## config.mk

```make
export PLATFORM = ihp-sg13g2
export DESIGN_NAME = uart_host_rx
export DESIGN_NICKNAME = d
export VERILOG_FILES = /design/src/rtl/uart_host_rx.sv
export SDC_FILE = /design/constraint.sdc
export NUM_CORES = 1
export LEC_CHECK = 0
export BUFFER_PORTS_ARGS = -buffer_cell sg13g2_buf_2
export CORE_MARGIN = 20
export CORE_UTILIZATION = 60
export CTS_CLUSTER_DIAMETER = 100
export DETAILED_ROUTE_END_ITERATION = 8
export MAX_ROUTING_LAYER = Metal4
export PLACE_DENSITY = 0.84
export SLEW_MARGIN = 20
export SYNTH_ARGS = -nofsm -noshare
export SYNTH_HDL_FRONTEND = slang
export SYNTH_SLANG_ARGS = --single-unit
export TNS_END_PERCENT = 5
```

## constraint.sdc

```tcl
create_clock -name clk -period 1.95 [get_ports clk]
set_input_delay 0.0975 -clock clk [delete_from_list [all_inputs] [get_ports clk]]
set_output_delay 0.0975 -clock clk [all_outputs]
set_load 0.01 [all_outputs]
```

## src/rtl/uart_host_rx.sv

```systemverilog
// 8N1 UART receiver for a host link: 2-flop synchronizer, centre-sampling FSM
// and a small first-word-fall-through receive FIFO with sticky error flags.
module uart_host_rx #(
  parameter int CLKS_PER_BIT = 868,
  parameter int FIFO_DEPTH   = 4
) (
  input  logic       clk,
  input  logic       rst,
  input  logic       rx,
  input  logic       rd_en,
  input  logic       clr_err,
  output logic [7:0] rd_data,
  output logic       empty,
  output logic       full,
  output logic       overflow,
  output logic       frame_err
);

  localparam int AW = $clog2(FIFO_DEPTH);
  localparam logic [15:0]   HALF_M1  = 16'(CLKS_PER_BIT / 2 - 1);
  localparam logic [15:0]   BIT_M1   = 16'(CLKS_PER_BIT - 1);
  localparam logic [AW-1:0] PTR_ONE  = AW'(1);
  localparam logic [AW:0]   CNT_ONE  = (AW + 1)'(1);
  localparam logic [AW:0]   CNT_FULL = (AW + 1)'(FIFO_DEPTH);

  typedef enum logic [1:0] {IDLE, START, DATA, STOP} state_e;

  logic          rx_meta_q, rxs_q;
  state_e        state_q;
  logic          armed_q;
  logic [15:0]   cnt_q;
  logic [2:0]    idx_q;
  logic [7:0]    shreg_q;
  logic [7:0]    mem_q [FIFO_DEPTH];
  logic [AW-1:0] wr_ptr_q, rd_ptr_q, wr_ptr_d, rd_ptr_d;
  logic [AW:0]   count_q, count_d;
  logic          overflow_q, frame_err_q;
  logic          stop_tick, push, bad_stop, pop_ok, push_ok;

  always_ff @(posedge clk) begin
    if (rst) begin
      rx_meta_q <= 1'b1;
      rxs_q     <= 1'b1;
    end else begin
      rx_meta_q <= rx;
      rxs_q     <= rx_meta_q;
    end
  end

  // The armed flag keeps a line that is still low (after reset or a bad
  // stop bit) from being mistaken for a fresh start bit.
  always_ff @(posedge clk) begin
    if (rst) begin
      state_q <= IDLE;
      armed_q <= 1'b0;
      cnt_q   <= '0;
      idx_q   <= '0;
      shreg_q <= '0;
    end else begin
      case (state_q)
        IDLE: begin
          if (rxs_q) begin
            armed_q <= 1'b1;
          end else if (armed_q) begin
            state_q <= START;
            cnt_q   <= HALF_M1;
          end
        end
        START: begin
          if (cnt_q != 16'd0) begin
            cnt_q <= cnt_q - 16'd1;
          end else if (!rxs_q) begin
            state_q <= DATA;
            cnt_q   <= BIT_M1;
            idx_q   <= 3'd0;
          end else begin
            state_q <= IDLE;
          end
        end
        DATA: begin
          if (cnt_q != 16'd0) begin
            cnt_q <= cnt_q - 16'd1;
          end else begin
            shreg_q[idx_q] <= rxs_q;
            cnt_q          <= BIT_M1;
            if (idx_q == 3'd7) state_q <= STOP;
            else               idx_q   <= idx_q + 3'd1;
          end
        end
        STOP: begin
          if (cnt_q != 16'd0) begin
            cnt_q <= cnt_q - 16'd1;
          end else begin
            state_q <= IDLE;
            if (!rxs_q) armed_q <= 1'b0;
          end
        end
        default: state_q <= IDLE;
      endcase
    end
  end

  assign stop_tick = (state_q == STOP) && (cnt_q == 16'd0);
  assign push      = stop_tick && rxs_q;
  assign bad_stop  = stop_tick && !rxs_q;
  assign empty     = (count_q == '0);
  assign full      = (count_q == CNT_FULL);
  assign pop_ok    = rd_en && !empty;
  // A pop in the same cycle frees the slot, so a push into a full FIFO is kept.
  assign push_ok   = push && (!full || pop_ok);

  always_comb begin
    wr_ptr_d = wr_ptr_q;
    rd_ptr_d = rd_ptr_q;
    count_d  = count_q;
    if (push_ok) wr_ptr_d = wr_ptr_q + PTR_ONE;
    if (pop_ok)  rd_ptr_d = rd_ptr_q + PTR_ONE;
    if (push_ok && !pop_ok)      count_d = count_q + CNT_ONE;
    else if (pop_ok && !push_ok) count_d = count_q - CNT_ONE;
  end

  always_ff @(posedge clk) begin
    if (rst) begin
      wr_ptr_q <= '0;
      rd_ptr_q <= '0;
      count_q  <= '0;
    end else begin
      wr_ptr_q <= wr_ptr_d;
      rd_ptr_q <= rd_ptr_d;
      count_q  <= count_d;
    end
  end

  always_ff @(posedge clk) begin
    if (push_ok) mem_q[wr_ptr_q] <= shreg_q;
  end

  // A new error in the same cycle as clr_err wins.
  always_ff @(posedge clk) begin
    if (rst) begin
      overflow_q  <= 1'b0;
      frame_err_q <= 1'b0;
    end else begin
      if (clr_err) begin
        overflow_q  <= 1'b0;
        frame_err_q <= 1'b0;
      end
      if (push && full && !pop_ok) overflow_q  <= 1'b1;
      if (bad_stop)                frame_err_q <= 1'b1;
    end
  end

  assign rd_data   = empty ? 8'h00 : mem_q[rd_ptr_q];
  assign overflow  = overflow_q;
  assign frame_err = frame_err_q;

endmodule

```

## ihp-sg13g2_excerpts/config.mk

```make
# Excerpt of ihp-sg13g2/config.mk
# The design's config.mk overrides what is set with ?=.
export DONT_USE_CELLS += \
sg13g2_lgcp_1 \
sg13g2_sighold \
sg13g2_slgcp_1 \
sg13g2_dfrbp_2
export IO_PLACER_V ?= Metal2
export IO_PLACER_H ?= Metal3
export CORE_MARGIN ?= 17.5
export PLACE_DENSITY ?= 0.65
export MIN_ROUTING_LAYER    ?= Metal2
export MAX_ROUTING_LAYER    ?= Metal5
```

## ihp-sg13g2_excerpts/tech.lef

```lef
# Excerpt of ihp-sg13g2/lef/sg13g2_tech.lef
LAYER Metal2
  TYPE ROUTING ;
  DIRECTION VERTICAL ;
  PITCH 0.48 ;
  WIDTH 0.20 ;
END Metal2
LAYER Metal3
  TYPE ROUTING ;
  DIRECTION HORIZONTAL ;
  PITCH 0.42 ;
  WIDTH 0.20 ;
END Metal3
LAYER Metal4
  TYPE ROUTING ;
  DIRECTION VERTICAL ;
  PITCH 0.48 ;
  WIDTH 0.20 ;
END Metal4
LAYER Metal5
  TYPE ROUTING ;
  DIRECTION HORIZONTAL ;
  PITCH 0.42 ;
  WIDTH 0.20 ;
END Metal5
# Excerpt of ihp-sg13g2/lef/sg13g2_stdcell.lef
SITE CoreSite
  CLASS CORE ;
  SIZE 0.48 BY 3.78 ;
END CoreSite
```

## ihp-sg13g2_excerpts/setRC.tcl

```tcl
# Excerpt of ihp-sg13g2/setRC.tcl
# Resistance in kohm and capacitance in pF, per um of wire. Final timing uses extracted values instead.
set_layer_rc -layer Metal2 -resistance 2.53519E-03 -capacitance 1.69121E-04
set_layer_rc -layer Metal3 -resistance 1.54329E-03 -capacitance 1.82832E-04
set_layer_rc -layer Metal4 -resistance 6.31424E-04 -capacitance 1.66454E-04
set_layer_rc -layer Metal5 -resistance 6.84051E-04 -capacitance 8.57431E-05
set_wire_rc -signal -resistance 2.07259E-03 -capacitance 1.73072E-04
set_wire_rc -clock -resistance 2.48603E-03 -capacitance 1.44812E-04
```

## ihp-sg13g2_excerpts/cells.lib

```liberty
/* An excerpt, not the whole library; the values are those that the flow read. It holds, for a
   selection of cell families, the type with the most total area after synthesis of run 1. It also
   covers part of the worst setup path after synthesis of run 1. Delay tables are given for some
   arcs of that path, cut to the rows and columns near its slews and loads. Where several tables fit
   an arc's edges, the slowest sets its delay; tables that set no delay on this path are left out.
   Other cells, attributes and tables are omitted. */
/* ihp-sg13g2/lib/sg13g2_stdcell_typ_1p20V_25C.lib */
library (sg13g2_stdcell_typ_1p20V_25C) {
  delay_model : table_lookup;
  capacitive_load_unit (1,pf);
  leakage_power_unit : "1pW";
  time_unit : "1ns";
  voltage_unit : "1V";
  nom_temperature : 25;
  nom_voltage : 1.2;
  operating_conditions (sg13g2_stdcell_typ_1p20V_25C) {
    process : 1;
    temperature : 25;
    voltage : 1.2;
  }
  lu_table_template (TIMING_DELAY_7x7ds1) {
    variable_1 : input_net_transition;
    variable_2 : total_output_net_capacitance;
  }
  cell (sg13g2_a21oi_1) {
    area : 9.072;
    cell_leakage_power : 114.477;
    pin (Y) {
      direction : "output";
      function : "!((A1*A2)+B1)";
      max_capacitance : 0.3;
    }
    pin (A1) {
      direction : "input";
      capacitance : 0.00301392;
    }
    pin (A2) {
      direction : "input";
      capacitance : 0.00304949;
    }
    pin (B1) {
      direction : "input";
      capacitance : 0.00287829;
    }
  }
  cell (sg13g2_buf_2) {
    area : 9.072;
    pin (X) {
      direction : "output";
      function : "A";
      max_capacitance : 0.6;
      timing () {
        related_pin : "A";
        timing_sense : positive_unate;
        timing_type : combinational;
        cell_fall (TIMING_DELAY_7x7ds1) {
          index_1 ("0.0186, 0.0966, 0.174");
          index_2 ("0.001, 0.0468");
          values ( \
            "0.0610477, 0.122568", \
            "0.0973287, 0.160149", \
            "0.121182, 0.185907" \
          );
        }
      }
    }
    pin (A) {
      direction : "input";
      capacitance : 0.00261926;
    }
  }
  cell (sg13g2_dfrbpq_1) {
    area : 48.9888;
    cell_leakage_power : 510.516;
    pin (Q) {
      direction : "output";
      function : "IQ";
      max_capacitance : 0.3;
      timing () {
        related_pin : "CLK";
        timing_sense : non_unate;
        timing_type : rising_edge;
        cell_fall (TIMING_DELAY_7x7ds1) {
          index_1 ("0.0186, 0.0966");
          index_2 ("0.001, 0.0234");
          values ( \
            "0.154285, 0.209118", \
            "0.191894, 0.246853" \
          );
        }
      }
    }
    pin (CLK) {
      direction : "input";
      capacitance : 0.00276968;
    }
    pin (D) {
      direction : "input";
      capacitance : 0.00141962;
    }
    pin (RESET_B) {
      direction : "input";
      capacitance : 0.00508666;
    }
    ff (IQ,IQN) {
      clear : "RESET_B'";
      clocked_on : "CLK";
      next_state : "D";
    }
  }
  cell (sg13g2_mux2_1) {
    area : 18.144;
    cell_leakage_power : 246.339;
    pin (X) {
      direction : "output";
      function : "(!S*A0)+(S*A1)";
      max_capacitance : 0.3;
      timing () {
        related_pin : "S";
        timing_sense : negative_unate;
        timing_type : combinational;
        when : "(A0 * !A1)";
        cell_fall (TIMING_DELAY_7x7ds1) {
          index_1 ("0.0966, 0.174, 0.3294, 0.6408");
          index_2 ("0.001, 0.0234, 0.039");
          values ( \
            "0.171992, 0.237997, 0.274246", \
            "0.193266, 0.259153, 0.295551", \
            "0.223782, 0.289763, 0.326061", \
            "0.268417, 0.334422, 0.370815" \
          );
        }
      }
    }
    pin (A0) {
      direction : "input";
      capacitance : 0.00278055;
    }
    pin (A1) {
      direction : "input";
      capacitance : 0.00288461;
    }
    pin (S) {
      direction : "input";
      capacitance : 0.00505031;
    }
  }
  cell (sg13g2_nand4_1) {
    area : 10.8864;
    pin (Y) {
      direction : "output";
      function : "!(A*B*C*D)";
      max_capacitance : 0.3;
      timing () {
        related_pin : "B";
        timing_sense : negative_unate;
        timing_type : combinational;
        cell_fall (TIMING_DELAY_7x7ds1) {
          index_1 ("0.174, 0.3294");
          index_2 ("0.001, 0.0234");
          values ( \
            "0.115536, 0.311595", \
            "0.142168, 0.366828" \
          );
        }
      }
    }
    pin (A) {
      direction : "input";
      capacitance : 0.00287103;
    }
    pin (B) {
      direction : "input";
      capacitance : 0.00301034;
    }
    pin (C) {
      direction : "input";
      capacitance : 0.00302907;
    }
    pin (D) {
      direction : "input";
      capacitance : 0.00299934;
    }
  }
  cell (sg13g2_nor2_1) {
    area : 7.2576;
    cell_leakage_power : 82.9235;
    pin (Y) {
      direction : "output";
      function : "!(A+B)";
      max_capacitance : 0.3;
    }
    pin (A) {
      direction : "input";
      capacitance : 0.00304068;
    }
    pin (B) {
      direction : "input";
      capacitance : 0.00291906;
    }
  }
  cell (sg13g2_nor2_2) {
    area : 10.8864;
    pin (Y) {
      direction : "output";
      function : "!(A+B)";
      max_capacitance : 0.3;
      timing () {
        related_pin : "B";
        timing_sense : negative_unate;
        timing_type : combinational;
        cell_rise (TIMING_DELAY_7x7ds1) {
          index_1 ("0.0186, 0.0966");
          index_2 ("0.039, 0.0648, 0.108");
          values ( \
            "0.144975, 0.219761, 0.344584", \
            "0.179925, 0.255235, 0.380412" \
          );
        }
      }
    }
    pin (A) {
      direction : "input";
      capacitance : 0.00580332;
    }
    pin (B) {
      direction : "input";
      capacitance : 0.00560432;
    }
  }
  cell (sg13g2_o21ai_1) {
    area : 9.072;
    cell_leakage_power : 126.64;
    pin (Y) {
      direction : "output";
      function : "!((A1+A2)*B1)";
      max_capacitance : 0.3;
    }
    pin (A1) {
      direction : "input";
      capacitance : 0.00337155;
    }
    pin (A2) {
      direction : "input";
      capacitance : 0.0033406;
    }
    pin (B1) {
      direction : "input";
      capacitance : 0.00320963;
    }
  }
  cell (sg13g2_or4_1) {
    area : 14.5152;
    pin (X) {
      direction : "output";
      function : "(A+B+C+D)";
      max_capacitance : 0.3;
      timing () {
        related_pin : "B";
        timing_sense : positive_unate;
        timing_type : combinational;
        cell_fall (TIMING_DELAY_7x7ds1) {
          index_1 ("0.0186, 0.0966, 0.174");
          index_2 ("0.001, 0.0234");
          values ( \
            "0.181325, 0.268258", \
            "0.207851, 0.294941", \
            "0.227657, 0.315357" \
          );
        }
      }
    }
    pin (A) {
      direction : "input";
      capacitance : 0.00258785;
    }
    pin (B) {
      direction : "input";
      capacitance : 0.00249715;
    }
    pin (C) {
      direction : "input";
      capacitance : 0.00246439;
    }
    pin (D) {
      direction : "input";
      capacitance : 0.00238229;
    }
  }
}
```

# Word level (Yosys, flattened, before mapping)
# Memory sizes are Yosys's and may differ from the RTL's. A register that Yosys moved wholly into a read port is not among the register bits.
# Cells that the tools add are included.
word_totals:
  ff_bits: 41
  output_inout_bits: 12
  word_cells: 106
  mem_count: 1
  inputBits: 5
  mem_bits_rw: 32
op_classes:
  bitwise_logic: 1
  n_reduce_logical: 30
  n_eq_ne: 17
  add_sub_neg: 6
  magnitude_cmp: 2
  muxes: 37
memory_table:
  columns: ["memory", "depth", "word_bits", "read_ports", "rd_clocked_by_memory_dff", "wr", "line", "source"]
  rows:
  - ["mem_q", 4, 8, 1, 1, 1, "34", "logic [7:0] mem_q [FIFO_DEPTH];"]
op_table:
  columns: ["operator", "n"]
  rows:
  - ["$mux 16", 6]
  - ["$pmux 16 s4", 1]
  - ["$ne 2x2->1 const B", 11]
  - ["$mux 2", 9]
  - ["$mux 3", 6]
  - ["$logic_not 16->1", 1]
  - ["$reduce_bool 16->1", 1]
  - ["$sub 16x1->16 const B", 1]
  - ["$logic_and 1x1->1", 10]
  - ["$reduce_bool 2->1", 5]
  - ["$mux 1", 9]
  - ["$bwmux 8", 1]
  - ["$mux 8", 1]
  - ["$pmux 2 s4", 1]
  - ["$reduce_and 4->1", 2]
  - ["$add 3x1->3 const B", 2]
  - ["$eq 3x3->1 const B", 2]
  - ["$pmux 3 s2", 1]
  - ["$reduce_and 6->1", 1]
  - ["$logic_not 1->1", 5]
  - ["$reduce_and 5->1", 1]
  - ["$add 2x1->2 const B", 2]
  - ["$eq 2x2->1 const B", 2]
  - ["$lt 3x4->1 const B", 1]
  - ["11 further kinds", 11]

# Logic depth before layout (Yosys ltp)
# Gate-level depths: netlist of run 1.
logic_depth:
  ltp_word: 9
  ltp_mapped: 7
  ltp_nobuf: 5

# Worst setup path before layout of run 1
# Ideal clock, no wire load.
synth_timing:
  path_type: "register to register"
  startpoint: "reg cnt_q[1]"
  endpoint: "mem mem_q[1][0]"
  period_less_slack_ns: 1.429
  path_buffers: 1
  required_ns: 1.828
  setup_ns: 0.122
  path_slack_ns: 0.521
  t_arrival_ns: 1.307
  stages_incl_launch_ff: 7
  path_cell_list: "dfrbpq_1 nor4_2 nand4_1 buf_2 or4_1 nor2_2 mux2_1"
synth_between:
  elab_chain_cells: 6
synth_lines:
  columns: ["element", "line", "source"]
  rows:
  - ["start: declaration", "31", "logic [15:0] cnt_q;"]
  - ["start signal: assignment", "71", "cnt_q <= cnt_q - 16'd1;"]
  - ["start signal: assignment", "82", "cnt_q <= cnt_q - 16'd1;"]
  - ["start signal: assignment", "92", "cnt_q <= cnt_q - 16'd1;"]
  - ["$logic_not 16->1", "103", "assign stop_tick = (state_q == STOP) && (cnt_q == 16'd0);"]
  - ["$logic_and 1x1->1", "103", null]
  - ["$logic_and 1x1->1", "104", "assign push = stop_tick && rxs_q;"]
  - ["$logic_and 1x1->1", "110", "assign push_ok = push && (!full || pop_ok);"]
  - ["$mux 1", "135", "if (push_ok) mem_q[wr_ptr_q] <= shreg_q;"]
  - ["$mux 1 (implied by the code)", "135", null]
  - ["end: declaration", "34", null]
# Every way passes these cells.

# Worst setup path after layout of run 1
layout_timing:
  startpoint: "reg cnt_q[6]"
  endpoint: "mem mem_q[0][4]"
# Same word-level chain as after synthesis.

# Cells and area after synthesis of run 1, for the excerpt's cell types
synth_cell_usage:
  columns: ["lib_cell", "n", "total_area_um2"]
  rows:
  - ["dfrbpq_1", 75, 3674.2]
  - ["mux2_1", 39, 707.6]
  - ["a21oi_1", 22, 199.6]
  - ["o21ai_1", 22, 199.6]
  - ["nor2_1", 26, 188.7]
  - ["nand4_1", 12, 130.6]
  - ["buf_2", 5, 45.4]
  - ["nor2_2", 3, 32.7]
  - ["or4_1", 2, 29.0]
  - ["types not in the excerpt (29)", 142, 1687.2]
  - ["total", 348, 6894.5]

# Cell delays on the worst setup path before layout of run 1
# Ideal clock, no wire load.
synth_launch:
  path_type: "register to register"
  launch_clk_at_ns: 0.0000
synth_arcs:
  columns: ["lib_cell", "arc", "edges", "input_transition_ns", "load_pF", "cell_delay_ns", "t_out_ns"]
  rows:
  - ["dfrbpq_1", "CLK -> Q", "rise -> fall", 0.0000, 0.0140, 0.1771, 0.1771]
  - ["nor4_2", "A -> Y", "fall -> rise", 0.0518, 0.0234, 0.2566, 0.4337]
  - ["nand4_1", "B -> Y", "rise -> fall", 0.2551, 0.0026, 0.1443, 0.5780]
  - ["buf_2", "A -> X", "fall -> fall", 0.0970, 0.0255, 0.1311, 0.7091]
  - ["or4_1", "B -> X", "fall -> fall", 0.0529, 0.0105, 0.2299, 0.9390]
  - ["nor2_2", "B -> Y", "fall -> rise", 0.0661, 0.0408, 0.1714, 1.1104]
  - ["mux2_1", "S -> X", "rise -> fall", 0.1850, 0.0014, 0.1967, 1.3071]
synth_path_end:
  t_arrival_ns: 1.3071
  required_ns: 1.8281
  path_slack_ns: 0.5210

==> results.toml, run 1 <==
[setup_path]
timing.critical_path.required_ns = 2.16
regToRegEndpoint = "mem_q[0][4]$_DFFE_PP_"
critical_path.reg2reg.startpoint = "cnt_q[6]$_SDFFE_PP0P_"
timing.critical_path.to_type = "flop"
cp.arrival_ns = 1.87
critical_path_peak_fanout = 8
crit_chain = "nor4_2, nand4_1, buf_1, nor4_2, nor2b_1, buf_1, mux2_1"
timing.reg2reg.worst_path_depth = 7
timing.reg2reg.setup_slack_ns = 0.29
critical_path.slowest_cell = "buf_1"
startpoint_type = "flop"
worst_setup_path_type = "reg2reg"
slowest_delay_ns = 0.23

[grt]
grt_pass1_wl_mm = 16.67
largest_net_degree_at_the_start_of_global_routing = 17
number_of_antenna_violations_at_the_first_check_in_global_routing = 0
globalRouteOverflowTotal = 0
vias_in_the_first_global_route = 2896
globalRouteTotalUtil_pct = 9.373

[layout]
layout-area-overhead-vs-synth_pct = 16.24
antenna-diode-count = 0
layout.nets = 467
ff_latch_area_sq_um = 3674
multi_input_area_sq_um = 2970
end_of_flow_core_utilization_pct = 73.69
final_layout_size_suffix_gt1_share_pct = 10.11
fill_cells = 459

[synthesis]
yosys_warnings = 1
synth.largest_area_cell = "dfrbpq_1"
netlist.area_leader.share_pct = 53.29
synth_cells = 348
ys_ff_latch = 75
yosys.cell_count.top_type = "dfrbpq_1"
yosysSeqAreaShare_pct = 53.29
synth_ff_type = "dfrbpq_1"
synth_area_per_cell_sq_um = 19.81
synth.lib_cells_used.distinct = 38
yosys-top-cells-count = "dfrbpq_1 (75), mux2_1 (39), nor2_1 (26)"
synthesis.area_sq_um = 6895
ys_top_cells_by_area = "dfrbpq_1 (53%), mux2_1 (10%), mux4_1 (4.4%)"

[clocking]
clk_latency_ns = 0.34
cts_buffer_depth = 2
clk_transition_reported_paths_ns = 0.03
numCtsBuffers = 17
clk_root_buffer_cell = "buf_4"
clock_tree.htree_level_count = 4
clock_tree_from_tritoncts = "done"
cts_sinks = 75
cts.repair_timing.setup_buffer_count = 0
cts_resized = 0

[pwr]
p_leak_nw = 223.5
seqPwrFrac_pct = 63.0
power.share.combinational_pct = 6.5
power.ir.vdd_worst_mv = 4.969
switching_share_pct = 16.77
internal_power_component_mw = 2.799
power.net_switching_mw = 0.5640
p_clk_share_pct = 30.5
power.density_nw_per_um2 = 419.7

[outcome]
outcome = "finished with violations"
failed_checks = "max-fanout violations"

[flow_run]
timing.max_cap.violations = 0

[min_path]
hold_class = "in2reg"
hold-path-cell-count = 4
hold_start = "rd_en"
holdPathEnd = "count_q[0]$_SDFFE_PP0P_"

[sta]
period_needed_ns = 1.656
timing_hold_violations_final = 0
max_freq_ghz = 0.6040
worst_hold_slack_ns = 0.06961
rsz0062_at_grt = "false"
worst-slew-pin-transition_ns = 0.4163
final.setup_skew_ns = 0.009208
drv_fanout = 1
timing.setup.tns_ns = 0
maxSlewHeadroom_pct = 83.40
finalSetupViolCount = 0
setup_slack_ns = 0.2945
maxSlewViolCount = 0
timing.final.crit_share_pct = 84.90

[floorplanning]
placementRows = 27
die_y_um = 147.2
die_area_sq_um = 21670
design.portCount = 17
taps = 0
initial_core_util_pct = 63.40
core_area_sq_um = 10880
fp.dieW_um = 147.2

[place]
gp_congestion = 0.5888
dp.final_hpwl_mm = 7.476
detailedPlace.worstSlack_ns = 0.3244
io_buffers = 16

[route]
num_vias = 2800
drt-total-wl_mm = 10.25
detail_route.wl_per_cell_um = 22.05
ant_nets = 0
drt_pre_antenna_iters = 4
drt_drc_violations_left = 0
drt_first_iter_violations = 149
post_drt_via_cell_ratio = 6.022
## power groups by stage
stage	clock [mW]	sequential [mW]	combinational, mW
final	1.03	2.12	0.218
after global routing	1.10	2.12	0.240
after CTS	1.05	2.12	0.211
after detailed placement	0	2.14	0.206
after global placement	0	2.14	0.200
after floorplan	0	2.14	0.171
## what timing repair did
item | CTS | global route
endpoints found under the setup margin | 0 | 0
hold buffers | 3 | 0
hold endpoints to repair | 4 | 0
## worst max path at each step
stage	to	from	cells after the start
floorplan	mem_q[1][0]$_DFFE_PP_	cnt_q[1]$_SDFFE_PP0P_	6
global placement	cnt_q[8]$_SDFFE_PP0P_	cnt_q[12]$_SDFFE_PP0P_	7
CTS	mem_q[0][4]$_DFFE_PP_	cnt_q[6]$_SDFFE_PP0P_	7
detailed placement	mem_q[0][4]$_DFFE_PP_	cnt_q[6]$_SDFFE_PP0P_	7
finish	mem_q[0][4]$_DFFE_PP_	cnt_q[6]$_SDFFE_PP0P_	7
global route	mem_q[0][4]$_DFFE_PP_	cnt_q[5]$_SDFFE_PP0P_	7
## cells by family after synthesis
logic type             synth area share [%]
AO/OA/AOI/OAI                         7.603
XOR/XNOR                              1.474
buffers and inverters                 3.526
flip-flops                            53.29
multiplexers                          14.68
other                                0.1053
AND/OR/NAND/NOR                       19.32
## worst max-delay path, delay by kind of cell (launching register included)
| kind | cells | cell delay (ns) |
|---|---|---|
| buf+inv | 2 | 0.42 |
| flops | 1 | 0.20 |
| mux | 1 | 0.22 |
| simple gates | 4 | 0.69 |
## layout make-up
class,instances,area share (%)
Sequential cell,75,45.85
Tie cell,75,6.792
Timing Repair Buffer,40,4.324
Clock buffer,17,4.890
Inverter,11,0.7471
Multi-Input combinational cell,242,37.06
Clock inverter,5,0.3396
## registers in the layout, indices dropped and copies added, names as in the netlist, named ones only
| signal | cells |
|---|---|
| rxs_q | 1 |
| shreg_q | 8 |
| mem_q | 32 |
| idx_q | 3 |
| state_q | 2 |
| rd_ptr_q | 2 |
| count_q | 3 |
| rx_meta_q | 1 |
| cnt_q | 16 |
| overflow | 1 |
| armed_q | 1 |
| wr_ptr_q | 2 |
| frame_err | 1 |
## stage by stage
step	cells	power [mW]	instance area (sq um)
2_1_floorplan	422	2.307	7432
3_3_place_gp	440	2.339	7546
3_5_place_dp	440	2.346	7546
4_1_cts	465	3.374	8014
5_1_grt	465	3.461	8014
6_report	465	3.363	8014
## layout by cell type, fill, tap and decap left out, types with 4 or more instances in the layout
master / instances
a21oi_1: 22
a221oi_1: 4
a22oi_1: 5
and2_1: 8
and3_1: 4
buf_1: 21
buf_2: 16
buf_8: 16
dfrbpq_1: 75
inv_1: 16
mux2_1: 39
mux4_1: 8
nand2_1: 9
nand3_1: 8
nand3b_1: 5
nand4_1: 12
nor2_1: 26
nor2b_1: 17
nor3_1: 11
nor4_1: 6
nor4_2: 4
o21ai_1: 22
or2_1: 6
tiehi: 75
xnor2_1: 5
## metal layers
layer	wire (um)	global-route usage, %	vias to the layer above
Metal1	-	-	1479
Metal5	0	-	-
Metal4	357	0.3638	0
Metal3	4321	10.09	61
Metal2	5574	17.44	1260
Note: power is estimated with default switching activity, not from simulation.
==> inputs of run 2 (changes only) <==
- CORE_UTILIZATION: 60 -> 55
- PLACE_DENSITY: 0.84 -> 0.81
- clock period: 1.95 -> 1.5 ns (I/O delays scaled with it)
==> run 2 against run 1 <==
Net effect:
- the flow still finishes with violations (max-fanout violations)
- global-route usage fell by 0.17 points
- cell area rose by 1.9%
- critical path depth did not move
- final cell count rose by 2.8%
- flip-flop and latch count did not move
- maximum frequency rose by 18%
- setup slack got worse by 0.19 ns
- register-to-register slack got worse by 0.19 ns
- first-iteration DRC count rose by 36%
- critical path type unchanged
- critical endpoint is now mem_q[3][5]$_DFFE_PP_
- largest cell class unchanged
- highest routed layer unchanged
==> results.toml, run 2 (synthesis results as in run 1) <==
[outcome]
outcome = "finished with violations"
failed_checks = "max-fanout violations"

[pwr]
power.ir.vdd_worst_mv = 4.845
switching_share_pct = 16.57
power.net_switching_mw = 0.7267
internal_power_component_mw = 3.658
seqPwrFrac_pct = 62.8
p_leak_nw = 269.4
power.share.combinational_pct = 7.0
power.density_nw_per_um2 = 536.8
p_clk_share_pct = 30.2

[min_path]
hold_class = "in2reg"

[clocking]
clock_tree_from_tritoncts = "done"
numCtsBuffers = 17
clk_root_buffer_cell = "buf_4"
clock_tree.htree_level_count = 4
cts_sinks = 75
clk_latency_ns = 0.33
clk_transition_reported_paths_ns = 0.03
cts_buffer_depth = 2

[layout]
layout.nets = 480
ff_latch_area_sq_um = 3674
layout-area-overhead-vs-synth_pct = 18.47
top_regs = "mem_q x32, cnt_q x16, shreg_q x8"
antenna-diode-count = 0
max_flop_register = "mem_q"
fill_cells = 553
final_layout_size_suffix_gt1_share_pct = 12.13
most-common-layout-cells = "dfrbpq_1 (75), tiehi (75), mux2_1 (39)"
multi_input_area_sq_um = 2977
largest_register_ff_count = 32

[sta]
setup_slack_ns = 0.1024
period_needed_ns = 1.398
finalSetupViolCount = 0
drv_fanout = 1
maxSlewHeadroom_pct = 83.66
worst-slew-pin-transition_ns = 0.4097
max_freq_ghz = 0.7155
final.setup_skew_ns = 0.008795
timing_hold_violations_final = 0
timing.final.crit_share_pct = 93.17
maxSlewViolCount = 0
timing.setup.tns_ns = 0
rsz0062_at_grt = "false"

[floorplanning]
die_y_um = 152.0
placementRows = 28
die_area_sq_um = 23090
fp.dieW_um = 152.0
core_area_sq_um = 11790
taps = 0
initial_core_util_pct = 58.50
design.portCount = 17

[place]
dp.final_hpwl_mm = 8.149
io_buffers = 16
detailedPlace.worstSlack_ns = 0.04293
gp_congestion = 0.6083

[setup_path]
critical_path_peak_fanout = 8
worst_setup_path_type = "reg2reg"
cp.arrival_ns = 1.61
timing.critical_path.to_type = "flop"
timing.critical_path.required_ns = 1.71
startpoint_type = "flop"

[flow_run]
timing.max_cap.violations = 0

[route]
drt_first_iter_violations = 202
detail_route.wl_per_cell_um = 22.67
drt_pre_antenna_iters = 4
post_drt_via_cell_ratio = 5.845
num_vias = 2794
ant_nets = 0
drt-total-wl_mm = 10.84
drt_drc_violations_left = 0

[grt]
globalRouteTotalUtil_pct = 9.206
vias_in_the_first_global_route = 2847
largest_net_degree_at_the_start_of_global_routing = 17
number_of_antenna_violations_at_the_first_check_in_global_routing = 0
grt_pass1_wl_mm = 17.59
globalRouteOverflowTotal = 0
## run 2: changes by cell type in the layout (fill, tap and decap cells not counted)
cell and change:
buf_1 +3, buf_2 +7, buf_4 +1, buf_8 +2, nor3_1 -1, nor3_2 +1
## run 2: repair_timing
item / CTS / global route
setup endpoints to repair: 1 / 33
setup buffers: 0 / 2
pin swaps: 0 / 3
gates resized for setup: 1 / 4
hold buffers: 3 / 0
hold endpoints to repair: 5 / 0
## run 2: worst paths after layout
path	startpoint	endpoint	slack, ns	cells after the start
max	cnt_q[5]$_SDFFE_PP0P_	mem_q[3][5]$_DFFE_PP_	0.10	7
min	rd_en	overflow$_SDFFE_PP0P_	0.05	4
max reg2reg	cnt_q[5]$_SDFFE_PP0P_	mem_q[3][5]$_DFFE_PP_	0.10	7
min reg2reg	rx_meta_q$_SDFF_PP1_	rxs_q$_SDFF_PP1_	0.29	1
## run 2: power by group through the flow
stage          sequential [mW]  clock [mW]  combinational [mW]
2_1_floorplan             2.78           0               0.222
3_3_place_gp              2.78           0               0.279
3_5_place_dp              2.78           0               0.287
4_1_cts                   2.75        1.35               0.294
5_1_grt                   2.75        1.43               0.340
6_report                  2.75        1.32               0.308
## run 2: layout make-up
type                    count  area share, %
clock buffers              17          4.798
clock inverters             5         0.3332
inverters                  11         0.7330
multi-input cells         242          36.45
flip-flops and latches     75          44.98
tie cells                  75          6.664
repair buffers             53          6.042
## run 2: stage by stage
stage	instances	area, sq um	power (mW)	hold WS [ns]	util, %
after global placement	451	7669	3.058	0.2324	65.07
after CTS	476	8139	4.399	0.03212	69.06
after global routing	478	8168	4.525	0.03349	69.30
final	478	8168	4.385	0.04762	69.30
after detailed placement	451	7669	3.068	0.2407	65.07
after floorplan	422	7432	2.999	0.1802	-
## run 2: routing by layer
| layer | share of wire [%] | global-route usage, % | routed length (um) |
|---|---|---|---|
| Metal2 | 58 | 18.01 | 6283 |
| Metal3 | 40 | 9.510 | 4333 |
| Metal4 | 2.0 | 0 | 221 |
| Metal5 | 0 | - | 0 |
## run 2: critical path, stage by stage, from the launching register on
cell and delay (ns):
dfrbpq_1 0.21, nor2_1 0.15, nand4_1 0.14, buf_2 0.14, nor3_1 0.18, nand3_1 0.12
buf_2 0.17, mux2_1 0.17
